**config.mk**
```make
export PLATFORM = asap7
export DESIGN_NAME = fifo_pop_ctrl
export DESIGN_NICKNAME = d
export VERILOG_FILES = /design/src/rtl/fifo_pkg.sv /design/src/rtl/fifo_pop_ctrl_skid.sv /design/src/rtl/fifo_pop_ctrl.sv
export SDC_FILE = /design/constraint.sdc
export NUM_CORES = 1
export LEC_CHECK = 0
export ABC_AREA = 1
export ABC_CLOCK_PERIOD_IN_PS = 350
export BUFFER_PORTS_ARGS = -buffer_cell BUFx2_ASAP7_75t_R
export CORE_ASPECT_RATIO = 1.2
export CORE_MARGIN = 2.5
export CORE_UTILIZATION = 56
export CORNER = TC
export CTS_BUF_LIST = BUFx16f_ASAP7_75t_R
export CTS_CLUSTER_DIAMETER = 25
export CTS_CLUSTER_SIZE = 14
export DETAILED_ROUTE_END_ITERATION = 12
export PLACE_DENSITY = 0.81
export SETUP_SLACK_MARGIN = 50.0
export SLEW_MARGIN = 20
export SYNTH_ARGS = -nofsm -noshare
export SYNTH_HDL_FRONTEND = slang
export SYNTH_HIERARCHICAL = 1
export SYNTH_MINIMUM_KEEP_SIZE = 0
export SYNTH_SLANG_ARGS = --single-unit
export TNS_END_PERCENT = 1
```
**constraint.sdc**
```tcl
# times in ps, capacitances in fF
create_clock -name clk -period 350 [get_ports clk]
set_clock_uncertainty 15 [all_clocks]
set_input_delay 17.5 -clock clk [delete_from_list [all_inputs] [get_ports clk]]
set_output_delay 17.5 -clock clk [all_outputs]
set_load 10 [all_outputs]
```
**src/rtl/fifo_pkg.sv**
```systemverilog
// Shared definitions for the FIFO read-side controller: default word width,
// controller state encodings, pop counter width and the pop admission rule.
package fifo_pkg;

    localparam int FIFO_DATA_W = 10;
    localparam int POP_CNT_W   = 8;

    typedef enum logic [1:0] {
        ST_IDLE   = 2'd0,
        ST_ACTIVE = 2'd1,
        ST_STALL  = 2'd2
    } ctrl_state_t;

    // A pop is allowed only if the word it brings back will find a free skid
    // slot, counting words already buffered, the one in flight, and the one
    // leaving this cycle.
    function automatic logic can_pop(input logic [1:0] occ,
                                     input logic       inflight,
                                     input logic       leave);
        logic [2:0] pending;
        pending = {1'b0, occ} + {2'b00, inflight} - {2'b00, leave};
        return pending < 3'd2;
    endfunction

endpackage

```
**src/rtl/fifo_pop_ctrl_skid.sv**
```systemverilog
// Two-entry skid buffer that absorbs the upstream FIFO read latency.
// Storage is not reset; only pointers and occupancy are.
module pop_skid_buf
    import fifo_pkg::*;
#(
    parameter int DATA_W = FIFO_DATA_W
)(
    input  logic              clk,
    input  logic              reset_L,
    input  logic              wr,
    input  logic [DATA_W-1:0] wr_data,
    input  logic              rd,
    output logic [DATA_W-1:0] head,
    output logic [1:0]        occ
);

    logic [DATA_W-1:0] mem [2];
    logic              wr_ptr;
    logic              rd_ptr;

    always_ff @(posedge clk or negedge reset_L) begin
        if (!reset_L) begin
            wr_ptr <= 1'b0;
            rd_ptr <= 1'b0;
            occ    <= 2'd0;
        end else begin
            if (wr) wr_ptr <= ~wr_ptr;
            if (rd) rd_ptr <= ~rd_ptr;
            occ <= occ + {1'b0, wr} - {1'b0, rd};
        end
    end

    always_ff @(posedge clk) begin
        if (wr) mem[wr_ptr] <= wr_data;
    end

    assign head = mem[rd_ptr];

endmodule

```
**src/rtl/fifo_pop_ctrl.sv**
```systemverilog
// Read-side FIFO controller: pops upstream, buffers in a 2-entry skid and
// forwards with push/alm_full. Define FIFO_POP_CNT_EN to add pop_count.
module fifo_pop_ctrl
    import fifo_pkg::*;
#(
    parameter int DATA_W = FIFO_DATA_W
)(
    input  logic                 clk,
    input  logic                 reset_L,
    input  logic                 empty,
    input  logic [DATA_W-1:0]    fifo_data,
    input  logic                 ds_alm_full,
    output logic                 pop,
    output logic                 push_out,
    output logic [DATA_W-1:0]    data_out,
    output logic                 idle,
    output logic [1:0]           ctrl_state
`ifdef FIFO_POP_CNT_EN
    ,
    output logic [POP_CNT_W-1:0] pop_count
`endif
);

    logic [1:0]        occ;
    logic              inflight;
    logic              leave;
    logic [DATA_W-1:0] head;
    ctrl_state_t       state;
    ctrl_state_t       state_nxt;

    assign leave    = (occ != 2'd0) && !ds_alm_full;
    assign push_out = leave;
    // Gating with reset_L keeps pop low for the whole reset pulse.
    assign pop      = reset_L && !empty && can_pop(occ, inflight, leave);
    // With nothing buffered the head register is stale; present zero instead.
    assign data_out = (occ != 2'd0) ? head : '0;

    pop_skid_buf #(
        .DATA_W (DATA_W)
    ) u_skid (
        .clk     (clk),
        .reset_L (reset_L),
        .wr      (inflight),
        .wr_data (fifo_data),
        .rd      (leave),
        .head    (head),
        .occ     (occ)
    );

    // Read-latency stage: a pop issued now returns data next cycle.
    always_ff @(posedge clk or negedge reset_L) begin
        if (!reset_L) inflight <= 1'b0;
        else          inflight <= pop;
    end

    always_ff @(posedge clk or negedge reset_L) begin
        if (!reset_L) state <= ST_IDLE;
        else          state <= state_nxt;
    end

    always_comb begin
        state_nxt = state;
        case (state)
            ST_IDLE: begin
                if (pop) state_nxt = ST_ACTIVE;
            end
            ST_ACTIVE: begin
                if (ds_alm_full && (occ != 2'd0))
                    state_nxt = ST_STALL;
                else if ((occ == 2'd0) && !inflight && !pop && empty)
                    state_nxt = ST_IDLE;
            end
            ST_STALL: begin
                if (!ds_alm_full) state_nxt = ST_ACTIVE;
            end
            default: state_nxt = ST_IDLE;
        endcase
    end

    assign idle       = (state == ST_IDLE);
    assign ctrl_state = state;

`ifdef FIFO_POP_CNT_EN
    always_ff @(posedge clk or negedge reset_L) begin
        if (!reset_L)  pop_count <= '0;
        else if (pop)  pop_count <= pop_count + POP_CNT_W'(1);
    end
`endif

endmodule

```
== Yosys cells after proc, flatten, opt, wreduce, memory -nomap -nowiden ==
Memory sizes are Yosys's and may differ from the RTL's.
Index checks and enable logic that the tools add are counted.
Storage, ports and cells
  flip-flop bits (word level): 7
  memory bits (writable): 20
  memories kept: 1
  output and inout bits: 15
  input port bits: 14
  word-level logic and storage cells: 41
Operators by class
  multiplexer cells: 8
  add/subtract/negate cells: 4
  equal/unequal tests: 5
  bitwise operators: 2
  reduce and logical (&&, ||, !) cells: 15
  order comparisons: 1
Memory list
  u_skid.mem: words 2, width 10, read ports 1, clocked after memory_dff 0, write ports 1, RTL line fifo_pop_ctrl_skid.sv:17  | logic [DATA_W-1:0] mem [2];
Operators by type and width (count)
  $mux 10: 1
  $mux 2: 4
  $logic_and 1x1->1: 7
  $pmux 2 s3: 1
  $logic_not 1->1: 4
  $logic_not 2->1: 2
  $ne 2x2->1 const B: 2
  $add 2x1->3: 1
  $lt 3x2->1 const B: 1
  $ne 3x3->1 const B: 1
  $reduce_and 3->1: 1
  $sub 3x1->3: 1
  $add 2x1->2: 1
  $eq 2x1->1 const B: 1
  $eq 2x2->1 const B: 1
  $mux 1: 2
  $not 1->1: 2
  $reduce_bool 2->1: 1
  $sub 2x1->2: 1

== Logic depth before layout (Yosys ltp) ==
Gate-level depths: netlist of run 1.
  depth in word-level cells: 11
  gate-level depth with buffers: 8
  depth with buffers taken out: 7

== Hierarchy ==
Netlist of run 1, hierarchy kept.
Modules (own cells, without submodules)
  pop_skid_buf: sequential area each 7.348 µm², area each 15.659 µm², cells each 116, times used 1
  fifo_pop_ctrl: sequential area each 1.137 µm², area each 5.118 µm², cells each 46, times used 1

== Least setup slack after synthesis of run 1 ==
OpenSTA, ideal clock, no wires.
  kind: register -> register
  start point: register u_skid.occ[1]
  end point: register u_skid.occ[1]
  slack: 36.6 ps
  buffers on the path: 1
  library setup time: 18.9 ps
  data required time: 316.1 ps
  period minus slack after synthesis: 313.4 ps
  arrival time: 279.5 ps
  cell stages (with the launch flop): 8
  cells stage by stage: DFFASRHQNx1 INVx1 BUFx6f NOR2x2 NOR2x1 XNOR2x2 NOR2x1 XOR2x2
On the way
  longest elaborated chain between the ends: 3
  elaborated cells between the ends (all ways): 4
  those cells by class: add/sub (2); reduce/logical (2)
RTL lines
  from (decl): RTL line fifo_pop_ctrl_skid.sv:14  | output logic [1:0] occ
  from (signal assigned): RTL line fifo_pop_ctrl_skid.sv:29  | occ <= occ + {1'b0, wr} - {1'b0, rd};
  $reduce_bool 2->1: RTL line fifo_pop_ctrl.sv:31  | assign leave = (occ != 2'd0) && !ds_alm_full;
  $logic_and 1x1->1: RTL line fifo_pop_ctrl.sv:31
  named net push_out: RTL line fifo_pop_ctrl.sv:14  | output logic push_out,
  $sub 2x1->2: RTL line fifo_pop_ctrl_skid.sv:29
The timed path passes the listed nets, and every way through them passes these cells.
A chain may end at the register's enable or synchronous reset.

== Final worst setup path of run 1 ==
  start point: register u_skid.occ[0]
  end point: output data_out[5]
On the way
  longest elaborated chain between the ends: 2
RTL lines
  $reduce_bool 2->1: RTL line fifo_pop_ctrl.sv:36  | assign data_out = (occ != 2'd0) ? head : '0;
  $mux 10: RTL line fifo_pop_ctrl.sv:36
  to (decl): RTL line fifo_pop_ctrl.sv:15  | output logic [DATA_W-1:0] data_out,
No other way between the ends.

==> results of run 1 <==
[cell usage after synthesis (3+ instances only)]
library cell  count  share of area [%]
AND2x2           13                5.5
AO21x1           21                8.8
BUFx2             3                1.1
BUFx6f            3                2.1
DFFASRHQNx1       7                 13
DFFHQNx1         20                 28
INVx1            16                3.4
INVx2             3               0.84
NAND2x1          15                6.3
NOR2x1           26                 11
OA21x2           10                4.9
OAI21x1           5                2.8
XNOR2x2           3                2.3
[sequential cells by signal, summed over array words and instances, names as in the netlist]
signal	count
u_skid/mem	20
u_skid/wr_ptr	1
u_skid/occ	2
inflight	1
ctrl_state	2
u_skid/rd_ptr	1
[worst register-to-register path: cells and delay by family (launching register included)]
family,cells,stage delay [ps]
flip-flops,1,68
buffers and inverters,1,34
XOR/XNOR,2,68
AND/OR/NAND/NOR,3,59
[routing by layer]
layer	wire length (um)	vias to the layer above	global-route usage (%)
M2	132	689	7.118
M5	18	0	1.145
M1	-	573	-
M4	26	19	1.604
M6	0	0	0
M7	0	-	0
M3	193	49	8.262
[final cells by class]
class | instances | area share [%]
Timing Repair Buffer | 43 | 12.61
Multi-Input combinational cell | 103 | 39.65
Sequential cell | 27 | 33.20
Inverter | 21 | 4.164
Clock buffer | 3 | 3.765
Tap cell | 46 | 5.248
Tie cell | 7 | 1.198
Clock inverter | 1 | 0.1711
[logic make-up after synthesis]
family / count (synthesis) / share of synthesized area, %
compound gates: 38 / 17.68
xor+xnor: 5 / 3.860
buf+inv: 30 / 10.25
flops: 27 / 40.84
other cells: 2 / 0.4211
simple gates: 60 / 26.95
[power breakdown]
| group | internal [mW] | total, mW | switching, mW |
|---|---|---|---|
| Sequential | 0.171 | 0.209 | 0.0382 |
| Combinational | 0.168 | 0.423 | 0.255 |
| Clock | 0.0600 | 0.0911 | 0.0310 |
| Total | 0.399 | 0.724 | 0.325 |
[worst max-delay path by stage]
stage,start,end,slack (ps),depth (start not counted)
floorplan,u_skid/occ[1],u_skid/occ[1],69,7
detailed placement,u_skid/occ[1],u_skid/occ[1],70,6
CTS,u_skid/occ[1],data_out[5],50,5
global route,u_skid/occ[0],data_out[5],54,5
global placement,u_skid/occ[1],u_skid/occ[1],75,6
finish,u_skid/occ[0],data_out[5],61,5
[metrics by stage]
step	util (%)	area, um^2	cells
2_1_floorplan	-	21.05	167
3_3_place_gp	68.67	23.49	233
3_5_place_dp	68.67	23.49	233
4_1_cts	74.42	25.46	250
5_1_grt	74.72	25.56	251
6_report	74.72	25.56	251
[cell usage in the layout (no fill, tap or decap), types with 7 or more instances in the layout]
cell type	instances
AO21x1	21
NAND2x1	15
TIEHIx1	7
DFFASRHQNx1	7
DFFHQNx1	20
OA21x2	10
AND2x2	13
INVx1	15
BUFx2	41
NOR2x1	25
[what timing repair did]
action	in CTS	in global routing
gates cloned	0	0
setup buffers	0	1
pin swaps	0	0
gates resized for setup	1	1
hold endpoints to repair	27	0
hold buffers	13	0
endpoints found under the setup margin	10	10
==> run_results.csv, run 1 <==
group,metric,value,unit
die,die-area,123.3,um^2
setup_path,cp.arrival,256,ps
power,fin_total_pwr,0.7236,mW
min_path,min_from,"empty",
drt,drt_iter0_drc,21,
drt,drt-pass1-iter-count,2,
die,placementRows,23,
sta,remaining_max_slew_budget_at_the_tightest_pin,71.06,%
sta,post-route-worst-setup-slack,61.25,ps
setup_path,critPathMaxStageDelay,73,ps
setup_path,largest_fanout_of_any_net_on_the_critical_path,12,
setup_path,start_kind,"flip-flop",
setup_path,critical_path.n_buffers_inverters,3,
finish,layout_cell_share_with_drive_strength_beyond_1,41.46,%
setup_path,worstSetupEndpointType,"output pin",
setup_path,reg2reg_to,"u_skid/occ[1]",
power,power.leakage,19.33,nW
finish,multiInputGateArea,10.13,um^2
run_status,run_status,"complete, no violations",
die,fp.dieW,10.56,um
setup_path,critical_path_class,"flip-flop to output pin",
clock_network,cts_tree,"done",
drt,via_per_inst,5.299,
die,floorplan.initialDensity,60.74,%
sta,max_slew.worst_pin.slew,92.62,ps
clock_network,htreeDepth,1,
setup_path,crit_chain,"INVx2 -> INVx1 -> NAND2x2 -> AND2x2 -> BUFx2",
placement,place_ws,69.65,ps
yosys,ys_ff_latch,27,
yosys,synth_warnings,33,
sta,timing.final.setup_violations,0,
drt,totalWireLength,371,um
global_route,grt.overflow.total,0,
power,cellPowerDensity,28310,nW/um^2
finish,num-nets-final,220,
placement,place.port_buffers,28,
drt,dr_vias,1330,
setup_path,worst_path_dominant_cell_family,"buffers and inverters",
sta,slew_viol_final,0,
clock_network,clk_latency,37,ps
die,floorplan.core_area,34.20,um^2
flow_run,maxCapViolCount,0,
sta,finalHoldViolations,0,
die,io_pins,29,
global_route,grt_start_max_net_pins,21,
min_path,holdCritPathClass,"input port to flip-flop",
drt,antenna_left,0,
setup_path,worst-r2r-cell-count,6,
min_path,worst_min_delay_path_endpoint,"ctrl_state[0]",
setup_path,timing.critical_path.slowest_stage_cell,"DFFASRHQNx1",
clock_network,cts_max_path_buffers,2,
clock_network,clock-root-buffer,"BUFx16f",
clock_network,tritoncts.num_buffers,3,
min_path,worst_hold_path.num_cells,4,
finish,insertedDiodeCount,0,
sta,unrepaired_setup_endpoints_after_global_routing,"false",
yosys,synthesis.instances,162,
yosys,dominantRegCellSynth,"DFFHQNx1",
setup_path,rrSetupSlack,91,ps
sta,setup-tns-final,0,ps
sta,max_clock_freq,3463,MHz
placement,gpl.final_weighted_congestion,0.4816,
setup_path,cp.required,318,ps
finish,syn2layout_area_growth,23.02,%
finish,fillCellCount,185,
yosys,asyncSetResetFlopFracSynth,25.93,%
power,power.ir.vdd_worst,23.22,mV
global_route,grt_pass1_vias,1409,
yosys,synth_seq_area_share,40.84,%
global_route,grt_use_total,3.775,%
drt,wire_per_inst,1.478,um
drt,detail_route.drc_violations,0,
setup_path,worst_r2r_startpoint,"u_skid/occ[1]",
yosys,syn-cell-area,20.78,um^2
finish,ff_latch_area,8.486,um^2
placement,dpl.hpwl,286.3,um
yosys,synthesis.area_per_instance,0.1282,um^2
die,fp.dieH,11.67,um
clock_network,clk_pin_slew,12,ps
sta,whs,5.962,ps
global_route,grt_first_pass_wirelength,620,um
yosys,yosysUniqueCellTypes,25,
sta,timing.final.crit_period,288.7,ps
clock_network,clock_sinks,27,
sta,final.period_utilization,82.50,%
(Power assumes the default switching activity.)
==> run 2: changes to the inputs <==
--- a/config.mk
+++ b/config.mk
@@ -5,18 +5,18 @@
 export SDC_FILE = /design/constraint.sdc
 export NUM_CORES = 1
 export LEC_CHECK = 0
-export ABC_AREA = 1
-export ABC_CLOCK_PERIOD_IN_PS = 350
+export ABC_AREA = 0
+export ABC_CLOCK_PERIOD_IN_PS = 300
 export BUFFER_PORTS_ARGS = -buffer_cell BUFx2_ASAP7_75t_R
 export CORE_ASPECT_RATIO = 1.2
 export CORE_MARGIN = 2.5
-export CORE_UTILIZATION = 56
+export CORE_UTILIZATION = 55
 export CORNER = TC
 export CTS_BUF_LIST = BUFx16f_ASAP7_75t_R
 export CTS_CLUSTER_DIAMETER = 25
 export CTS_CLUSTER_SIZE = 14
 export DETAILED_ROUTE_END_ITERATION = 12
-export PLACE_DENSITY = 0.81
+export PLACE_DENSITY = 0.8
 export SETUP_SLACK_MARGIN = 50.0
 export SLEW_MARGIN = 20
 export SYNTH_ARGS = -nofsm -noshare
==> constraint.sdc (replaced) <==
# times in ps, capacitances in fF
create_clock -name clk -period 300 [get_ports clk]
set_clock_uncertainty 15 [all_clocks]
set_input_delay 15 -clock clk [delete_from_list [all_inputs] [get_ports clk]]
set_output_delay 15 -clock clk [all_outputs]
set_load 10 [all_outputs]
==> run 2 against run 1 <==
  * Highest routed layer unchanged
  * Combinational power grew 23%
  * Total power rose by 21%
  * Largest cell class unchanged
  * Clock power up 45%
==> run_results.csv, run 2 <==
group,metric,value,unit
run_status,run_status,"complete, no violations",
finish,insertedDiodeCount,0,
setup_path,critical_path_class,"flip-flop to output pin",
drt,detail_route.drc_violations,0,
sta,timing.final.setup_violations,0,
min_path,min_from,"fifo_data[5]",
die,placementRows,23,
yosys,ys_top_cells_by_area,"DFFHQNx1, DFFASRHQNx1, OA21x2",
power,power.leakage,21.76,nW
clock_network,clock_sinks,27,
die,floorplan.core_area,34.20,um^2
sta,post-route-worst-setup-slack,46.44,ps
yosys,dominantRegCellSynth,"DFFHQNx1",
drt,via_per_inst,5.537,
sta,finalHoldViolations,0,
finish,most_frequent_cells_in_the_layout,"BUFx2, BUFx3, DFFHQNx1",
global_route,grt_use_m4,1.997,%
die,fp.dieH,11.66,um
die,fp.dieW,10.55,um
global_route,gr-usage-m2,7.488,%
setup_path,worst-r2r-cell-count,5,
sta,final.period_utilization,84.52,%
setup_path,worstSetupEndpointType,"output pin",
yosys,syn-cell-area,20.34,um^2
sta,setup-tns-final,0,ps
setup_path,reg2reg_to,"u_skid/occ[0]",
drt,totalWireLength,395,um
die,io_pins,29,
finish,layout_cell_share_with_drive_strength_beyond_1,49.28,%
global_route,grt_first_pass_wirelength,639,um
flow_run,maxCapViolCount,0,
power,power.ir.vdd_worst,22.44,mV
global_route,grt_busiest_layer,"M3",
finish,syn2layout_area_growth,29.39,%
setup_path,cp.required,270,ps
power,fin_total_pwr,0.8792,mW
yosys,synthesis.instances,156,
yosys,synthesis.area_per_instance,0.1304,um^2
finish,final_common_cell,"BUFx2",
placement,dpl.hpwl,291.1,um
yosys,netlist_top_cells_count,"DFFHQNx1, INVx1",
clock_network,clk_pin_slew,14,ps
global_route,grt_use_total,3.963,%
global_route,grt_pass1_vias,1421,
setup_path,cp.arrival,224,ps
die,floorplan.initialDensity,59.46,%
finish,ff_latch_area,8.486,um^2
drt,dr_vias,1412,
yosys,ys_ff_latch,27,
clock_network,clock-root-buffer,"BUFx16f",
clock_network,htreeDepth,1,
sta,timing.final.crit_period,253.6,ps
setup_path,largest_fanout_of_any_net_on_the_critical_path,11,
setup_path,start_kind,"flip-flop",
min_path,worst_hold_path.num_cells,3,
min_path,holdCritPathClass,"input port to flip-flop",
placement,gpl.final_weighted_congestion,0.4642,
drt,antenna_left,0,
sta,max_clock_freq,3944,MHz
drt,wire_per_inst,1.549,um
placement,place.port_buffers,28,
placement,place_ws,41.01,ps
min_path,worst_min_delay_path_endpoint,"u_skid/mem[0][5]",
yosys,synth_area_leader_cell,"DFFHQNx1",
global_route,m3_usage,8.238,%
clock_network,tritoncts.num_buffers,3,
yosys,synth_warnings,33,
setup_path,rrSetupSlack,53,ps
drt,drt-pass1-iter-count,4,
yosys,synth_seq_area_share,41.72,%
global_route,grt.overflow.total,0,
power,cellPowerDensity,33410,nW/um^2
clock_network,cts_tree,"done",
sta,unrepaired_setup_endpoints_after_global_routing,"true",
yosys,synth_top_cell_area_share,28.67,%
finish,fillCellCount,167,
finish,num-nets-final,224,
global_route,grt_start_max_net_pins,20,
sta,slew_viol_final,0,
clock_network,clk_latency,37,ps
clock_network,cts_max_path_buffers,2,
die,die-area,123.0,um^2
finish,multiInputGateArea,9.637,um^2
yosys,asyncSetResetFlopFracSynth,25.93,%
sta,remaining_max_slew_budget_at_the_tightest_pin,75.97,%
sta,max_slew.worst_pin.slew,76.90,ps
finish,largest_register_ffs,20,
setup_path,worst_r2r_startpoint,"u_skid/occ[1]",
finish,largest_register,"u_skid/mem",
drt,drt_iter0_drc,39,
yosys,yosysUniqueCellTypes,29,
run 2: metal layers:
| metal | wire (um) | part of all wire (%) | vias to the layer above |
|---|---|---|---|
| M6 | 0 | 0 | 0 |
| M2 | 141 | 36 | 736 |
| M5 | 19 | 4.8 | 0 |
| M7 | 0 | 0 | - |
| M4 | 34 | 8.6 | 19 |
| M3 | 198 | 50 | 60 |
| M1 | - | - | 597 |
run 2: cells by family after synthesis:
logic type | share of synthesized area [%]
and+or+nand+nor | 23.58
other | 0.4301
buffers and inverters | 10.61
xor gates and xnor gates | 3.154
DFF | 41.72
AOI/OAI and AO/OA | 20.50
run 2: worst max-delay path by stage:
stage | to | slack [ps] | startpoint | cells past startpoint
finish | data_out[3] | 46 | u_skid/rd_ptr | 5
global route | pop | 41 | u_skid/occ[0] | 5
CTS | data_out[1] | 43 | u_skid/rd_ptr | 5
detailed placement | u_skid/occ[1] | 41 | u_skid/occ[1] | 6
global placement | u_skid/occ[0] | 46 | u_skid/occ[1] | 5
floorplan | u_skid/occ[0] | 48 | u_skid/occ[1] | 5
run 2: timing repair:
action                                  CTS  global route
hold buffers                             14             0
endpoints found under the hold margin    24             0
endpoints found under the setup margin   15            13
setup buffers                             5             3
resized for setup                        11             3
run 2: critical path, cell delays in order, from the launching register on:
cell         delay [ps]
DFFASRHQNx1          64
BUFx4f               33
NAND2x1              17
OA21x2               22
AND2x2               19
BUFx3                29
run 2: area by class of cell:
cell class | instances | share of cell area [%]
clock buffers | 4 | 4.875
inverters | 22 | 3.934
multi-input cells | 96 | 36.62
flip-flops and latches | 27 | 32.24
well taps | 46 | 5.097
tie cells | 7 | 1.163
repair buffers | 53 | 16.07
run 2: power breakdown:
| group | total [mW] | switching [mW] | internal [mW] | leakage, nW |
|---|---|---|---|---|
| Clock | 0.132 | 0.0396 | 0.0921 | 2.05 |
| Combinational | 0.522 | 0.293 | 0.229 | 13.9 |
| Sequential | 0.226 | 0.0323 | 0.194 | 5.77 |
run 2: through the flow:
step	instances	hold WS [ps]	instance area, um^2	utilization (%)
floorplan	161	-21.16	20.60	-
global route	255	5.439	26.32	76.94
finish	255	4.047	26.32	76.94
detailed placement	229	1.165	23.09	67.52
CTS	252	4.382	26.00	76.00
global placement	229	0.7235	23.09	67.52
==> run 3: changes to the inputs <==
--- a/config.mk
+++ b/config.mk
@@ -6,7 +6,7 @@
 export NUM_CORES = 1
 export LEC_CHECK = 0
 export ABC_AREA = 0
-export ABC_CLOCK_PERIOD_IN_PS = 300
+export ABC_CLOCK_PERIOD_IN_PS = 240
 export BUFFER_PORTS_ARGS = -buffer_cell BUFx2_ASAP7_75t_R
 export CORE_ASPECT_RATIO = 1.2
 export CORE_MARGIN = 2.5
==> constraint.sdc (replaced) <==
# times in ps, capacitances in fF
create_clock -name clk -period 240 [get_ports clk]
set_clock_uncertainty 15 [all_clocks]
set_input_delay 12 -clock clk [delete_from_list [all_inputs] [get_ports clk]]
set_output_delay 12 -clock clk [all_outputs]
set_load 10 [all_outputs]
==> run 3 against run 2 <==
  * The run now ends with setup timing unresolved
  * Hold slack got worse by 2.1 ps
  * Total power rose by 25%
  * First-iteration DRC count fell by 59%
  * Critical path type unchanged
  * Highest routed layer unchanged
==> run_results.csv, run 3 (same netlist as run 2, synthesis figures left out) <==
group,metric,value,unit
global_route,grt.overflow.total,0,
drt,routed_m3_length,231,um
die,die-area,123.0,um^2
global_route,grt_start_max_net_pins,20,
clock_network,clock_sinks,27,
finish,stdcell_count,253,
finish,fillCellCount,166,
sta,timing.final.setup_violations,13,
drt,detail_route.drc_violations,0,
setup_path,start_kind,"flip-flop",
finish,insertedDiodeCount,0,
sta,max_slew.worst_pin.slew,88.83,ps
setup_path,cp.arrival,226,ps
clock_network,clk_latency,38,ps
run_status,violated_checks,"setup timing",
sta,unrepaired_setup_endpoints_after_global_routing,"true",
power,fin_total_pwr,1.100,mW
global_route,grt_first_pass_wirelength,688,um
die,io_pins,29,
die,fp.dieW,10.55,um
sta,finalHoldViolations,0,
drt,drt_iter0_drc,16,
finish,most_frequent_cells_in_the_layout,"BUFx2, DFFHQNx1, INVx1",
sta,slew_viol_final,0,
drt,routed-wl-m4,34,um
setup_path,critical_path_class,"flip-flop to output pin",
setup_path,critPathMaxStageDelay,71,ps
sta,whs,1.920,ps
finish,finished_core_util,77.79,%
setup_path,worstSetupEndpointType,"output pin",
finish,postLayoutCellArea,26.61,um^2
placement,dpl.hpwl,307.9,um
drt,m2Wirelength,149,um
run_status,run_status,"finished with violations",
clock_network,clk_pin_slew,13,ps
placement,place.port_buffers,28,
finish,largest_register,"u_skid/mem",
setup_path,cp.required,213,ps
placement,gpl.final_weighted_congestion,0.4723,
drt,top_layer_used,"M5",
sta,setup-tns-final,-106.5,ps
die,floorplan.initialDensity,59.46,%
die,floorplan.core_area,34.20,um^2
placement,placed_cell_area,23.44,um^2
drt,via_per_inst,5.743,
clock_network,tritoncts.num_buffers,3,
power,power.ir.vdd_worst,25.89,mV
finish,layout_cell_share_with_drive_strength_beyond_1,50.72,%
setup_path,timing.critical_path.slowest_stage_cell,"DFFASRHQNx1",
finish,num-nets-final,222,
setup_path,critical_path.n_buffers_inverters,2,
clock_network,cts_max_path_buffers,2,
global_route,grt_pass1_vias,1444,
drt,totalWireLength,429,um
clock_network,clock-root-buffer,"BUFx16f",
clock_network,htreeDepth,1,
drt,wire_per_inst,1.696,um
power,cellPowerDensity,41330,nW/um^2
clock_network,cts_tree,"done",
sta,max_clock_freq,3956,MHz
sta,post-route-worst-setup-slack,-12.80,ps
sta,remaining_max_slew_budget_at_the_tightest_pin,72.24,%
die,placementRows,23,
placement,place_ws,1.226,ps
setup_path,largest_fanout_of_any_net_on_the_critical_path,14,
finish,final_common_cell,"BUFx2",
die,fp.dieH,11.66,um
placement,total_placed_cells_including_tap_cells,233,
sta,timing.final.crit_period,252.8,ps
finish,largest_register_ffs,20,
setup_path,crit_chain,"INVx3 -> AOI21x1 -> AO32x1 -> BUFx6f",
min_path,holdCritPathClass,"input port to flip-flop",
drt,drt-pass1-iter-count,3,
drt,antenna_left,0,
flow_run,maxCapViolCount,0,
sta,final.period_utilization,105.3,%
setup_path,worst_path_dominant_cell_family,"flip-flops",
global_route,grt_use_total,4.323,%
finish,syn2layout_area_growth,30.83,%
power,power.leakage,22.59,nW
drt,dr_vias,1453,
[run 3: worst reg2reg max path, stage by stage, from the launching register on]
cell and delay [ps]:
DFFASRHQNx1 63, INVx2 15, BUFx6f 21, INVx2 7
AND3x1 22, AO32x1 31, BUFx3 23, AO221x2 30
[run 3: worst paths after layout]
path	start	to	depth (start not counted)	slack, ps
min in group asynchronous	reset_L	u_skid/occ[0]	4	8
setup / recovery	inflight	pop	4	-13
max in group asynchronous	reset_L	ctrl_state[0]	4	185
hold reg to reg	u_skid/mem[1][8]	u_skid/mem[1][8]	2	51
hold / removal	fifo_data[4]	u_skid/mem[0][4]	3	2
setup reg to reg	u_skid/occ[0]	ctrl_state[0]	7	-5
[run 3: metal layers]
layer	up-vias	GRT usage [%]
M7	-	0
M6	0	0
M5	0	1.145
M4	19	1.637
M3	60	9.603
M2	781	8.324
M1	593	-
[run 3: area by class of cell]
type	count	area (um^2)	share of cell area (%)
Timing Repair Buffer	51	4.651	17.48
Clock inverter	1	0.07290	0.2740
Inverter	22	1.064	4.000
Tap cell	46	1.341	5.041
Tie cell	7	0.3062	1.151
Multi-Input combinational cell	96	9.725	36.55
Sequential cell	27	8.486	31.89
Clock buffer	3	0.9623	3.616
[run 3: repair_timing]
| action | 4_1_cts | 5_1_grt |
|---|---|---|
| pin swaps | 11 | 3 |
| setup buffers | 2 | 0 |
| endpoints found under the hold margin | 27 | 0 |
| gates cloned | 0 | 0 |
| setup endpoints to repair | 41 | 41 |
| hold buffers | 14 | 0 |
| resized for setup | 34 | 2 |
[run 3: power breakdown]
group | switching (mW) | internal (mW) | leakage (nW)
logic | 0.374 | 0.304 | 15.2
clock network | 0.0492 | 0.0885 | 1.61
registers | 0.0413 | 0.242 | 5.77
total | 0.465 | 0.635 | 22.6
